File: src/rtl/count_checker_sync.sv
// count_sync: W-bit two-flop resynchronizer, async reset to 0.
// BYPASS=1 passes d_i straight through for clk-synchronous sources.
module count_sync #(
  parameter int W      = 8,
  parameter bit BYPASS = 1'b0
) (
  input  logic         clk,
  input  logic         rst_n,
  input  logic [W-1:0] d_i,
  output logic [W-1:0] q_o
);

  if (BYPASS) begin : g_bypass
    logic unused_clk_rst;
    assign unused_clk_rst = clk ^ rst_n;
    assign q_o = d_i;
  end else begin : g_sync
    logic [W-1:0] meta_q;
    logic [W-1:0] sync_q;

    // Two-stage capture of the asynchronous count bus
    always_ff @(posedge clk or negedge rst_n) begin
      if (!rst_n) begin
        meta_q <= '0;
        sync_q <= '0;
      end else begin
        meta_q <= d_i;
        sync_q <= meta_q;
      end
    end

    assign q_o = sync_q;
  end

endmodule

File: config.mk
export PLATFORM = asap7
export DESIGN_NAME = count_sync
export DESIGN_NICKNAME = d
export VERILOG_FILES = /design/src/rtl/count_checker_sync.sv
export SDC_FILE = /design/constraint.sdc
export NUM_CORES = 1
export LEC_CHECK = 0
export BUFFER_PORTS_ARGS = -buffer_cell BUFx3_ASAP7_75t_R
export CAP_MARGIN = 20
export CORE_AREA = 1.2 1.2 5.3 5.5
export CORNER = BC
export DETAILED_ROUTE_END_ITERATION = 8
export DIE_AREA = 0 0 6.5 6.7
export HOLD_SLACK_MARGIN = 2.0
export PLACE_DENSITY = 0.76
export REMOVE_ABC_BUFFERS = 1
export SLEW_MARGIN = 40
export SYNTH_ARGS = -nofsm -noshare
export SYNTH_HDL_FRONTEND = slang
export SYNTH_SLANG_ARGS = --single-unit
export TNS_END_PERCENT = 1
File: constraint.sdc
# times in ps, capacitances in fF
create_clock -name clk -period 80 [get_ports clk]
set_input_delay 4 -clock clk [delete_from_list [all_inputs] [get_ports clk]]
set_output_delay 4 -clock clk [all_outputs]
set_load 2 [all_outputs]
File: asap7_excerpts/config.mk
# From asap7/config.mk (excerpt)
# A value set with ?= is a default, which the design's own settings replace.
export DONT_USE_CELLS          = *x1p*_ASAP7* *xp*_ASAP7*
export DONT_USE_CELLS          += SDF* ICG*
export PLACE_DENSITY ?= 0.60
export MIN_ROUTING_LAYER       ?= M2
export MIN_CLK_ROUTING_LAYER   ?= M4
export MAX_ROUTING_LAYER       ?= M7
File: asap7_excerpts/tech.lef
# From asap7/lef/asap7_tech_1x_201209.lef (excerpt)
LAYER M2
  TYPE ROUTING ;
  DIRECTION HORIZONTAL ;
  WIDTH 0.018 ;
  PITCH 0.045 0.036 ;
END M2
LAYER M3
  TYPE ROUTING ;
  DIRECTION VERTICAL ;
  PITCH 0.036 ;
  WIDTH 0.018 ;
END M3
LAYER M4
  TYPE ROUTING ;
  DIRECTION HORIZONTAL ;
  PITCH 0.048 ;
  WIDTH 0.024 ;
END M4
LAYER M5
  TYPE ROUTING ;
  DIRECTION VERTICAL ;
  PITCH 0.048 ;
  WIDTH 0.024 ;
END M5
LAYER M6
  TYPE ROUTING ;
  DIRECTION HORIZONTAL ;
  PITCH 0.064 ;
  WIDTH 0.032 ;
END M6
LAYER M7
  TYPE ROUTING ;
  DIRECTION VERTICAL ;
  PITCH 0.064 ;
  WIDTH 0.032 ;
  TYPE ROUTING ;
  DIRECTION VERTICAL ;
END M7
# From asap7/lef/asap7sc7p5t_28_R_1x_220121a.lef (excerpt)
SITE asap7sc7p5t
  CLASS CORE ;
  SIZE 0.054 BY 0.270 ;
END asap7sc7p5t
File: asap7_excerpts/setRC.tcl
# From asap7/setRC.tcl (excerpt)
# kohm/um and fF/um, for estimates until the routed wires are extracted.
set_layer_rc -layer M2 -resistance 4.62311E-02 -capacitance 1.84542E-01
set_layer_rc -layer M3 -resistance 3.63251E-02 -capacitance 1.53955E-01
set_layer_rc -layer M4 -resistance 2.03083E-02 -capacitance 1.89434E-01
set_layer_rc -layer M5 -resistance 1.93005E-02 -capacitance 1.71593E-01
set_layer_rc -layer M6 -resistance 1.18619E-02 -capacitance 1.76146E-01
set_layer_rc -layer M7 -resistance 1.25311E-02 -capacitance 1.47030E-01
set_wire_rc -signal -resistance 3.23151E-02 -capacitance 1.73323E-01
set_wire_rc -clock -resistance 5.13971E-02 -capacitance 1.44549E-01
File: asap7_excerpts/cells.lib
/* Parts of the Liberty data used for synthesis and timing (excerpt, values as in the source).
   Cells: for some kinds of gate, the type with the most total area after synthesis of the first
   run. Some cells of the worst setup path after synthesis of the first run are included. Delay
   tables are given for some arcs of that path. Further tables are examples, with their first few
   index points only. All files have the units and conditions of the first. Everything else is left
   out. */
/* asap7/lib/NLDM/asap7sc7p5t_INVBUF_RVT_FF_nldm_220122.lib.gz */
library (asap7sc7p5t_INVBUF_RVT_FF_nldm_211120) {
  delay_model : table_lookup;
  capacitive_load_unit (1,ff);
  leakage_power_unit : "1pW";
  time_unit : "1ps";
  voltage_unit : "1V";
  input_threshold_pct_fall : 50;
  input_threshold_pct_rise : 50;
  nom_temperature : 0;
  nom_voltage : 0.77;
  output_threshold_pct_fall : 50;
  output_threshold_pct_rise : 50;
  slew_lower_threshold_pct_fall : 10;
  slew_lower_threshold_pct_rise : 10;
  slew_upper_threshold_pct_fall : 90;
  slew_upper_threshold_pct_rise : 90;
  operating_conditions (PVT_0P77V_0C) {
    process : 1;
    temperature : 0;
    voltage : 0.77;
  }
  lu_table_template (delay_template_7x7_x1) {
    variable_1 : input_net_transition;
    variable_2 : total_output_net_capacitance;
  }
  power_lut_template (power_template_7x7_x1) {
    variable_1 : input_transition_time;
    variable_2 : total_output_net_capacitance;
  }
  cell (INVx3_ASAP7_75t_R) {
    area : 0.0729;
    leakage_power () {
      value : 97.8486;
    }
    pin (Y) {
      direction : output;
      function : "!A";
      timing () {
        related_pin : "A";
        timing_sense : negative_unate;
        timing_type : combinational;
        cell_rise (delay_template_7x7_x1) {
          index_1 ("5, 10, 20, 40, 80, 160, 320");
          index_2 ("1.44, 2.88, 5.76, 11.52, 23.04, 46.08, 92.16");
          values ( \
            "4.33433, 5.65107, 8.23892, 13.3623, 23.5217, 43.7981, 84.3737", \
            "5.52383, 7.24391, 9.95335, 15.153, 25.1597, 45.4934, 86.1484", \
            "7.22276, 9.47072, 13.0249, 18.538, 28.7518, 48.9035, 89.4119", \
            "9.57215, 12.661, 17.4437, 24.6843, 35.7871, 55.9873, 96.3347", \
            "12.9264, 17.0005, 23.4641, 32.9358, 47.7739, 70.1984, 110.854", \
            "17.9092, 23.2924, 31.8372, 44.9038, 64.3855, 94.2093, 139.247", \
            "25.3584, 32.4478, 43.6872, 61.1956, 87.5443, 127.245, 186.824" \
          );
        }
      }
      internal_power () {
        related_pin : "A";
        rise_power (power_template_7x7_x1) {
          index_1 ("5, 10, 20");
          index_2 ("1.44, 2.88");
          values ( \
            "0.392648, 0.403164", \
            "0.382465, 0.391258", \
            "0.388799, 0.389997" \
          );
        }
      }
    }
    pin (A) {
      direction : input;
      capacitance : 1.95945;
    }
  }
}
/* asap7/lib/NLDM/asap7sc7p5t_SIMPLE_RVT_FF_nldm_211120.lib.gz */
library (asap7sc7p5t_SIMPLE_RVT_FF_nldm_250407) {
  cell (TIEHIx1_ASAP7_75t_R) {
    area : 0.04374;
    cell_leakage_power : 0.864846;
    leakage_power () {
      value : 0.864846;
    }
    pin (H) {
      direction : output;
      function : "1";
    }
  }
}
/* asap7/lib/NLDM/asap7sc7p5t_SEQ_RVT_FF_nldm_220123.lib */
library (asap7sc7p5t_SEQ_RVT_FF_nldm_220123) {
  lu_table_template (delay_template_7x7) {
    variable_1 : input_net_transition;
    variable_2 : total_output_net_capacitance;
  }
  power_lut_template (passive_power_template_7x1) {
    variable_1 : input_transition_time;
  }
  cell (DFFASRHQNx1_ASAP7_75t_R) {
    area : 0.37908;
    leakage_power () {
      value : 190.671;
    }
    pin (QN) {
      direction : output;
      function : "IQN";
      timing () {
        related_pin : "CLK";
        timing_sense : non_unate;
        timing_type : rising_edge;
        cell_fall (delay_template_7x7) {
          index_1 ("5, 10, 20, 40, 80, 160, 320");
          index_2 ("0.72, 1.44, 2.88, 5.76, 11.52, 23.04, 46.08");
          values ( \
            "36.5224, 40.4407, 46.7566, 56.3899, 71.9257, 99.6584, 153.253", \
            "38.0546, 41.9779, 48.2945, 57.9249, 73.4601, 101.169, 154.744", \
            "40.8568, 44.7739, 51.0991, 60.73, 76.2625, 103.966, 157.508", \
            "45.0069, 48.9207, 55.2367, 64.8754, 80.4174, 108.155, 161.747", \
            "50.5199, 54.4289, 60.7485, 70.3828, 85.9414, 113.695, 167.257", \
            "57.7569, 61.6462, 67.9493, 77.5765, 93.1119, 120.851, 174.49", \
            "66.8251, 70.6945, 76.9778, 86.5942, 102.135, 129.85, 183.41" \
          );
        }
      }
    }
    pin (CLK) {
      direction : input;
      capacitance : 0.503152;
      internal_power () {
        when : "(!D * !RESETN * !SETN * !QN)";
        rise_power (passive_power_template_7x1) {
          index_1 ("5, 10, 20");
          values ( \
            "0.3345, 0.32966, 0.324972" \
          );
        }
      }
    }
    pin (D) {
      direction : input;
      capacitance : 0.623429;
    }
    pin (RESETN) {
      direction : input;
      capacitance : 0.802909;
    }
    pin (SETN) {
      direction : input;
      capacitance : 1.16446;
    }
    ff (IQN,IQNN) {
      clear : "!SETN";
      clocked_on : "CLK";
      next_state : "!D";
      preset : "!RESETN";
    }
  }
}
Word level (Yosys, flattened, before mapping)
Index checks and enable logic that the tools add are counted.
{"block": "word_totals", "elab_cells": 2, "ff_bits": 16, "input_bits": 10, "out_inout_bits": 8}

Logic depth before layout (Yosys ltp)
Gate-level depths: netlist of the first run.
{"block": "logic_depth", "word_depth": 0, "depth_mapped": 1, "depth_no_buf": 1}

Least setup slack after synthesis of the first run
No wires, ideal clock.
{"block": "synth_path", "path_kind": "flip-flop to flip-flop", "from": "register g_sync.meta_q[0]", "to": "register g_sync.sync_q[0], in the netlist q_o[0]", "arrival_time_ps": 47.3, "required_time_ps": 65.3, "slack_ps": 18.0, "setup_time_ps": 14.7, "path_stages_with_launch": 2, "cell_sequence": "DFFASRHQNx1 > INVx3"}
{"element": "from (decl)", "line_no": "18", "rtl": "logic [W-1:0] meta_q;"}
{"element": "from (signal assigned)", "line_no": "27", "rtl": "meta_q <= d_i;"}
{"element": "to (signal assigned)", "line_no": "28", "rtl": "sync_q <= meta_q;"}
{"element": "to (decl)", "line_no": "19", "rtl": "logic [W-1:0] sync_q;"}
No word-level cell between the ends.

Worst setup path in the final report of the first run
{"block": "layout_path", "from": "register g_sync.sync_q[1], in the netlist q_o[1]", "to": "output port q_o[1]"}
{"element": "to (decl)", "line_no": "10", "rtl": "output logic [W-1:0] q_o"}
No word-level cell between the ends.

Use of the excerpt's cells after synthesis of the first run
{"lib_cell": "DFFASRHQNx1", "n": 16, "area_um2": 6.065}
{"lib_cell": "INVx3", "n": 16, "area_um2": 1.166}
{"lib_cell": "TIEHIx1", "n": 1, "area_um2": 0.044}
{"lib_cell": "all cells", "n": 33, "area_um2": 7.275}

Cell delays on the worst setup path before layout of the first run
No wires, ideal clock.
{"block": "synth_path_start", "path_kind": "flip-flop to flip-flop", "launch_clock_arrival_ps": 0.0}
{"lib_cell": "DFFASRHQNx1", "arc": "CLK->QN", "edge_in_out": "rise->fall", "input_slew_ps": 0.0, "fanout": 1, "load_cap_fF": 1.96, "cell_delay_ps": 41.2}
{"lib_cell": "INVx3", "arc": "A->Y", "edge_in_out": "fall->rise", "input_slew_ps": 21.9, "fanout": 1, "load_cap_fF": 0.62, "cell_delay_ps": 6.1}
{"block": "synth_capture", "arrival_time_ps": 47.3, "required_time_ps": 65.3, "slack_ps": 18.0}

==> flow_summary.yaml, run 1 <==
clock_tree:
  h-tree-depth: 1
  clk_pin_slew_ps: 19
  ctsLongestPathBuffers: 2
  cts_tree: "done"
  cts_made_buffers: 3
  clk_latency_ps: 31
  ctsRootBufferMaster: "BUFx2"
  clock-sinks: 16
timing:
  max_freq_ghz: 9.76
  rsz0062_at_grt: "yes"
  hold_viol: 0
  finalCritPeriodShare: 1.28
  tightest_slew_ps: 47.8
  skew_ps: 0.392
  finalSetupTns_ps: -171
  setup_viol: 8
  fin_crit_ps: 102
  slew_headroom: 0.851
  fin_ws_ps: -22.4
  final-max-slew-violation-count: 0
yosys:
  ys_seq_area_frac: 0.834
  yosys_warnings: 1
  synthCells: 33
  synth_top_cell_by_area: "DFFASRHQNx1"
  ys_seq_elements: 16
  avgSynthCellArea_um2: 0.220
  synth_cell_types: 3
  synth_top_area_frac: 0.834
  synth_area_leaders: "DFFASRHQNx1, INVx3, TIEHIx1"
  synth.cell_area_um2: 7.28
cells_and_area:
  syn_to_final_growth_pct: 78.0
  layout_commonest_cell: "BUFx2"
  nMultiInputCombCells: 0
  diodes: 0
  seq_area_um2: 6.07
  fillCellCount: 64
  multiInputGateArea_um2: 0
  drive_gt1_frac: 0.663
  finalNetCount: 107
  final_cell_mix: "BUFx2, INVx3, DFFASRHQNx1, TIEHIx1, BUFx3"
run:
  cap_violations: 0
worst_hold_path:
  worst_hold_path.num_cells: 4
  holdPathEnd: "g_sync.meta_q[4]$_DFF_PN0_"
  hp-start: "d_i[4]"
  hp-class: "input pin to flip-flop"
floorplan:
  rows: 15
  die_h_um: 6.70
  ios: 18
  die_w_um: 6.50
  core_um2: 16.4
  start_util: 0.444
  dieArea_um2: 43.6
detailed_routing:
  drtPass1Iterations: 4
  wl_per_cell_um: 1.02
  drtIter0Drc: 1
  wl_um: 128
  vias: 470
  drc: 0
  vias_per_cell: 3.76
  drtAntennaViolNets: 0
placed_design:
  dp_hpwl_um: 67.2
  gp_congestion: 0.448
  portBuffers: 17
grt:
  grt_pass1_vias: 546
  track_usage: 0.0440
  grt_max_degree: 17
  grt-ovfl-total: 0
  grt_pass1_wl_um: 214
setup_path:
  path_cells: "INVx3 > BUFx6f"
  r2r_slack_ps: 15
  crit_arrival_ps: 98
  r2r-start: "g_sync.meta_q[6]$_DFF_PN0_"
  reg2reg_to: "q_o[6]$_DFF_PN0_"
  cp_max_fo: 1
  cp_slowest_cell: "DFFASRHQNx1"
  slowest_delay_ps: 47
  critPathLaunchType: "flip-flop"
  required_ps: 76
  path_class: "flip-flop to output pin"
  cp-end-kind: "output pin"
  reg2reg_depth: 1
outcome:
  failed_checks: "negative setup slack"
  status: "finished, violations left"
pwr:
  design_power_total_uw: 492
  pwr_density_cell_mw_per_mm2: 38000
  leakage_nw: 5.64
  ir_drop_mv: 10.4
-- synth_stat cells, drive strengths merged --
cell type and instances:
DFFASRHQN 16, INV 16, TIEHI 1
-- worst max path at each step --
stage | depth (start not counted) | slack (ps) | startpoint | to
floorplan | 1 | 18 | g_sync.meta_q[0]$_DFF_PN0_ | q_o[0]$_DFF_PN0_
global placement | 2 | 15 | q_o[5]$_DFF_PN0_ | q_o[5]
detailed placement | 2 | 14 | q_o[3]$_DFF_PN0_ | q_o[3]
CTS | 2 | -21 | q_o[3]$_DFF_PN0_ | q_o[3]
global route | 2 | -27 | q_o[1]$_DFF_PN0_ | q_o[1]
finish | 2 | -22 | q_o[1]$_DFF_PN0_ | q_o[1]
-- metrics by stage --
stage	util	hold slack, ps	instances	cell area, um^2	setup slack (ps)
global placement	0.628	4.20	95	10.3	15.0
detailed placement	0.628	4.25	95	10.3	14.3
CTS	0.789	4.74	125	12.9	-21.0
finish	0.789	4.56	125	12.9	-22.4
floorplan	-	-12.9	48	7.93	18.0
global route	0.789	3.80	125	12.9	-26.6
-- registers in the layout, summed over array words and instances (netlist names) --
signal,count
g_sync.meta_q,8
q_o,8
-- worst max-delay path: cells and delay by family, from the launching register on --
kind                   cells  cell delay, ps
DFF                        1              47
buffers and inverters      2              19
-- power by group --
part,switching [mW],internal (mW),total [mW]
Clock,0.0849,0.0511,0.136
Sequential,0.0123,0.252,0.264
Combinational,0.0361,0.0557,0.0918
-- kinds of logic after synthesis --
kind of cell	after synthesis	share of synthesized area
buf+inv	16	0.160
flops	16	0.834
other cells	1	0.00601
-- cell type report --
cell class	instances	share of cell area
well taps	30	0.0676
flip-flops and latches	16	0.468
repair buffers	44	0.303
inverters	16	0.0901
tie cells	16	0.0541
clock buffers	3	0.0169
-- routing by layer --
layer  GRT usage  vias to the layer above  wire, um
M3         0.112                       29        76
M1             -                      190         -
M7             0                        -         0
M6             0                        0         0
M2        0.0442                      242        25
M4        0.0291                        9        17
M5        0.0298                        0         8
-- timing repair --
action	4_1_cts	5_1_grt
gates resized for setup	8	0
hold buffers	27	0
setup buffers	0	0
endpoints found under the hold margin	24	0
setup endpoints to repair	8	8
(Power assumes the default switching activity.)
==> inputs of run 2 (changes only) <==
Settings changed: PLACE_DENSITY 0.76 to 0.81.
==> run 2 against run 1 <==
  * The run still ends with negative setup slack unresolved
  * Utilization grew 2.0 points
  * First-iteration DRC count grew to 7.0 times the previous value
  * Worst setup slack is essentially flat
  * Worst hold slack lost 0.26 ps
  * Count of clock-buffer cells in the layout grew 1
  * Maximum frequency is essentially flat
  * Die area is the same
  * Sequential power is essentially flat
  * Clock power grew 46%
  * Wire length shrank 3.1%
  * Critical path type unchanged
  * Critical endpoint is now q_o[5]
  * Largest cell class unchanged
  * Highest routed layer unchanged
==> flow_summary.yaml, run 2 (same netlist as run 1, synthesis figures left out) <==
timing:
  slew_headroom: 0.852
  fin_ws_ps: -22.5
  skew_ps: 2.34
  finalSetupTns_ps: -177
  finalCritPeriodShare: 1.28
  rsz0062_at_grt: "yes"
  fin_crit_ps: 102
  tightest_slew_ps: 47.5
  hold_viol: 0
  hold_ws_ps: 4.30
  max_freq_ghz: 9.76
  setup_viol: 8
  final-max-slew-violation-count: 0
setup_path:
  cp_max_fo: 1
  r2r-start: "g_sync.meta_q[4]$_DFF_PN0_"
  crit_arrival_ps: 98
  critPathLaunchType: "flip-flop"
  cp-end-kind: "output pin"
  path_class: "flip-flop to output pin"
  crit_start: "q_o[5]$_DFF_PN0_"
  required_ps: 76
detailed_routing:
  drc: 0
  drtAntennaViolNets: 0
  vias_per_cell: 3.70
  wl_per_cell_um: 0.969
  vias: 473
  drtPass1Iterations: 2
  drtIter0Drc: 7
  wl_um: 124
clock_tree:
  cts_made_buffers: 3
  ctsRootBufferMaster: "BUFx2"
  clk_pin_slew_ps: 20
  h-tree-depth: 1
  clk_latency_ps: 32
  ctsLongestPathBuffers: 2
  cts_tree: "done"
  clock-sinks: 16
cells_and_area:
  drive_gt1_frac: 0.673
  instances_no_fill: 128
  multiInputGateArea_um2: 0
  nMultiInputCombCells: 0
  fin_area_um2: 13.3
  final_cell_mix: "BUFx2, INVx3, DFFASRHQNx1, TIEHIx1, BUFx3"
  seq_area_um2: 6.07
  utilization: 0.809
  fillCellCount: 69
  finalNetCount: 109
  layout_commonest_cell: "BUFx2"
  diodes: 0
  syn_to_final_growth_pct: 82.4
floorplan:
  die_h_um: 6.70
  core_um2: 16.4
  rows: 15
  dieArea_um2: 43.6
  die_w_um: 6.50
  ios: 18
  start_util: 0.444
pwr:
  leakage_nw: 5.88
  design_power_total_uw: 556
  pwr_density_cell_mw_per_mm2: 41900
  ir_drop_mv: 11.3
placed_design:
  portBuffers: 17
  place_inst: 95
  post-place-ws_ps: 14.8
  dp_hpwl_um: 64.7
  dpl_cell_area_um2: 10.3
  gp_congestion: 0.452
worst_hold_path:
  hp-class: "input pin to flip-flop"
  hp-start: "d_i[3]"
outcome:
  status: "finished, violations left"
  failed_checks: "negative setup slack"
grt:
  grt_max_degree: 17
  track_usage: 0.0437
  grt_pass1_wl_um: 222
  grt-ovfl-total: 0
  grt_pass1_vias: 526
run:
  cap_violations: 0
==> run 2: changes by cell type in the layout (fill, tap and decap cells not counted), sizes merged <==
cell and change:
BUF +3
==> run 2: what timing repair did <==
action,4_1_cts,5_1_grt
resized for setup,8,0
hold buffers,27,2
setup buffers,0,0
endpoints found under the hold margin,24,2
endpoints found under the setup margin,8,8
gates cloned,0,0
==> run 2: path summary, 6_finish.rpt <==
kind	slack, ps	end	cells past startpoint
setup / recovery	-22	q_o[5]	2
hold / removal	4	g_sync.meta_q[3]$_DFF_PN0_	4
setup reg to reg	13	q_o[4]$_DFF_PN0_	1
hold reg to reg	34	q_o[4]$_DFF_PN0_	1
max in group asynchronous	60	g_sync.meta_q[0]$_DFF_PN0_	4
min in group asynchronous	8	q_o[6]$_DFF_PN0_	4
==> run 2: where the power goes <==
part / internal (mW) / switching (mW) / total (mW) / leakage (nW)
Sequential: 0.251 / 0.0120 / 0.263 / 1.91
Combinational: 0.0573 / 0.0363 / 0.0936 / 3.69
Clock: 0.107 / 0.0919 / 0.199 / 0.283
Total: 0.415 / 0.140 / 0.556 / 5.88
==> run 2: metal layers <==
layer / track usage / up-vias / wire [um]
M1: - / 195 / -
M2: 0.0591 / 241 / 33
M3: 0.0968 / 29 / 64
M4: 0.0330 / 8 / 19
M5: 0.0267 / 0 / 7
M6: 0 / 0 / 0
M7: 0 / - / 0
==> run 2: critical path, stage by stage, from the launching register on <==
cell and delay, ps:
DFFASRHQNx1 47, INVx3 7, BUFx6f 12
==> run 2: layout make-up <==
type / count / share of cell area
well taps: 30 / 0.0659
tie cells: 16 / 0.0527
repair buffers: 46 / 0.307
clock buffers: 4 / 0.0297
inverters: 16 / 0.0879
flip-flops and latches: 16 / 0.457
==> inputs of run 3 (changes only) <==
Settings changed: CTS_CLUSTER_DIAMETER from default to 25.
Clock period 80 ps to 120 ps, I/O delays scaled along.
==> run 3 against run 2 <==
  * The run now ends clean
  * Register-to-register slack better by 40 ps
  * Sequential power shrank 33%
  * Cell area decreased by 4.6%
  * Combinational power is 42% lower
  * Die area did not move
  * Total power down 35%
  * Via count down 2.1%
  * Count of clock-buffer cells in the layout stayed put
  * Clock skew is essentially flat
  * Largest power group unchanged
  * Critical path type unchanged
  * Largest cell class unchanged
==> flow_summary.yaml, run 3 (same netlist as run 1, synthesis figures left out) <==
clock_tree:
  clk_pin_slew_ps: 20
  cts_made_buffers: 3
  cts_tree: "done"
  h-tree-depth: 1
  post_cts_resized: 0
  ctsLongestPathBuffers: 2
  clk_latency_ps: 32
  clock-sinks: 16
  ctsRootBufferMaster: "BUFx2"
grt:
  track_usage: 0.0433
  grt_pass1_vias: 514
  grt_max_degree: 17
  grt-ovfl-total: 0
  grt_pass1_wl_um: 218
run:
  cap_violations: 0
outcome:
  status: "complete, no violations"
pwr:
  ir_drop_mv: 7.43
  pwr_density_cell_mw_per_mm2: 28600
  leakage_nw: 5.27
cells_and_area:
  drive_gt1_frac: 0.667
  nMultiInputCombCells: 0
  finalNetCount: 107
  diodes: 0
  utilization: 0.772
  multiInputGateArea_um2: 0
  layout_commonest_cell: "BUFx2"
  syn_to_final_growth_pct: 74.0
  final_cell_mix: "BUFx2, BUFx3, INVx3, DFFASRHQNx1, TIEHIx1"
setup_path:
  crit_end: "q_o[5]"
  cp_slowest_cell: "DFFASRHQNx1"
  crit_arrival_ps: 99
  cp-end-kind: "output pin"
  reg2reg_depth: 1
  cp_max_fo: 1
  r2r_slack_ps: 53
  required_ps: 114
  reg2reg_to: "q_o[4]$_DFF_PN0_"
  path_cells: "INVx3 > BUFx3"
  critPathLaunchType: "flip-flop"
  r2r-start: "g_sync.meta_q[4]$_DFF_PN0_"
  slowest_delay_ps: 47
  path_class: "flip-flop to output pin"
  crit_start: "q_o[5]$_DFF_PN0_"
timing:
  max_freq_ghz: 9.56
  final-max-slew-violation-count: 0
  finalSetupTns_ps: 0
  hold_viol: 0
  fin_crit_ps: 105
  rsz0062_at_grt: "no"
  skew_ps: 2.38
  finalCritPeriodShare: 0.872
  tightest_slew_ps: 47.5
  slew_headroom: 0.852
  fin_ws_ps: 15.4
  setup_viol: 0
placed_design:
  dp_hpwl_um: 64.7
  gp_congestion: 0.452
  post-place-ws_ps: 52.8
  portBuffers: 17
detailed_routing:
  wl_m2_um: 37
  drc: 0
  wl_m3_um: 60
  drtAntennaViolNets: 0
  drtPass1Iterations: 2
  drtIter0Drc: 6
  m4WireLength_um: 16
  vias: 463
  wl_per_cell_um: 0.960
  wl_um: 121
  vias_per_cell: 3.67
floorplan:
  core_um2: 16.4
  rows: 15
  ios: 18
  start_util: 0.444
  die_w_um: 6.50
  dieArea_um2: 43.6
  die_h_um: 6.70
worst_hold_path:
  worst_hold_path.num_cells: 4
  hp-start: "d_i[6]"
  hp-class: "input pin to flip-flop"
-- run 3: changes by cell type in the layout (fill, tap and decap cells not counted) --
cell,change
BUFx2,-2
BUFx6f,-8
BUFx3,+8
-- run 3: timing repair --
action | 4_1_cts | 5_1_grt
setup buffers | 0 | 0
setup endpoints to repair | 0 | 0
hold buffers | 27 | 0
hold endpoints to repair | 24 | 0
-- run 3: critical path, delay by kind of cell (launching register included) --
| family | cells | cell delay, ps |
|---|---|---|
| DFF | 1 | 47 |
| buffers and inverters | 2 | 19 |
-- run 3: stage by stage --
stage               instance area (um^2)  total power [mW]  cells  hold slack [ps]
CTS                                 12.7             0.360    126             5.50
detailed placement                  10.3             0.214     95             6.24
finish                              12.7             0.362    126             5.61
floorplan                           7.93             0.193     48            -10.9
global placement                    10.3             0.214     95             6.18
global route                        12.7             0.375    126             3.85
-- run 3: final cells by class --
cell class            instances  area [um^2]
Clock buffer                  4        0.394
Fill cell                    72         3.75
Inverter                     16         1.17
Sequential cell              16         6.07
Tap cell                     30        0.875
Tie cell                     16        0.700
Timing Repair Buffer         44         3.46
-- run 3: worst min path at each step --
stage | end | slack [ps]
after floorplan | g_sync.meta_q[0]$_DFF_PN0_ | -11
after global placement | g_sync.meta_q[5]$_DFF_PN0_ | 6
after detailed placement | g_sync.meta_q[0]$_DFF_PN0_ | 6
after CTS | g_sync.meta_q[5]$_DFF_PN0_ | 6
after global routing | g_sync.meta_q[4]$_DFF_PN0_ | 4
final | g_sync.meta_q[6]$_DFF_PN0_ | 6
-- run 3: routing by layer --
layer	share of wire	vias to the layer above	GRT usage
M5	0.058	0	0.0267
M6	0	0	0
M7	0	-	0
M2	0.31	237	0.0627
M3	0.50	27	0.0922
M4	0.13	8	0.0330
M1	-	191	-
-- run 3: report_power, final --
part           total, mW  leakage [nW]  switching, mW  internal, mW
clock              0.132         0.283         0.0614        0.0711
combinational     0.0544          3.08         0.0225        0.0318
sequential         0.176          1.91        0.00802         0.168
total              0.362          5.27         0.0920         0.270
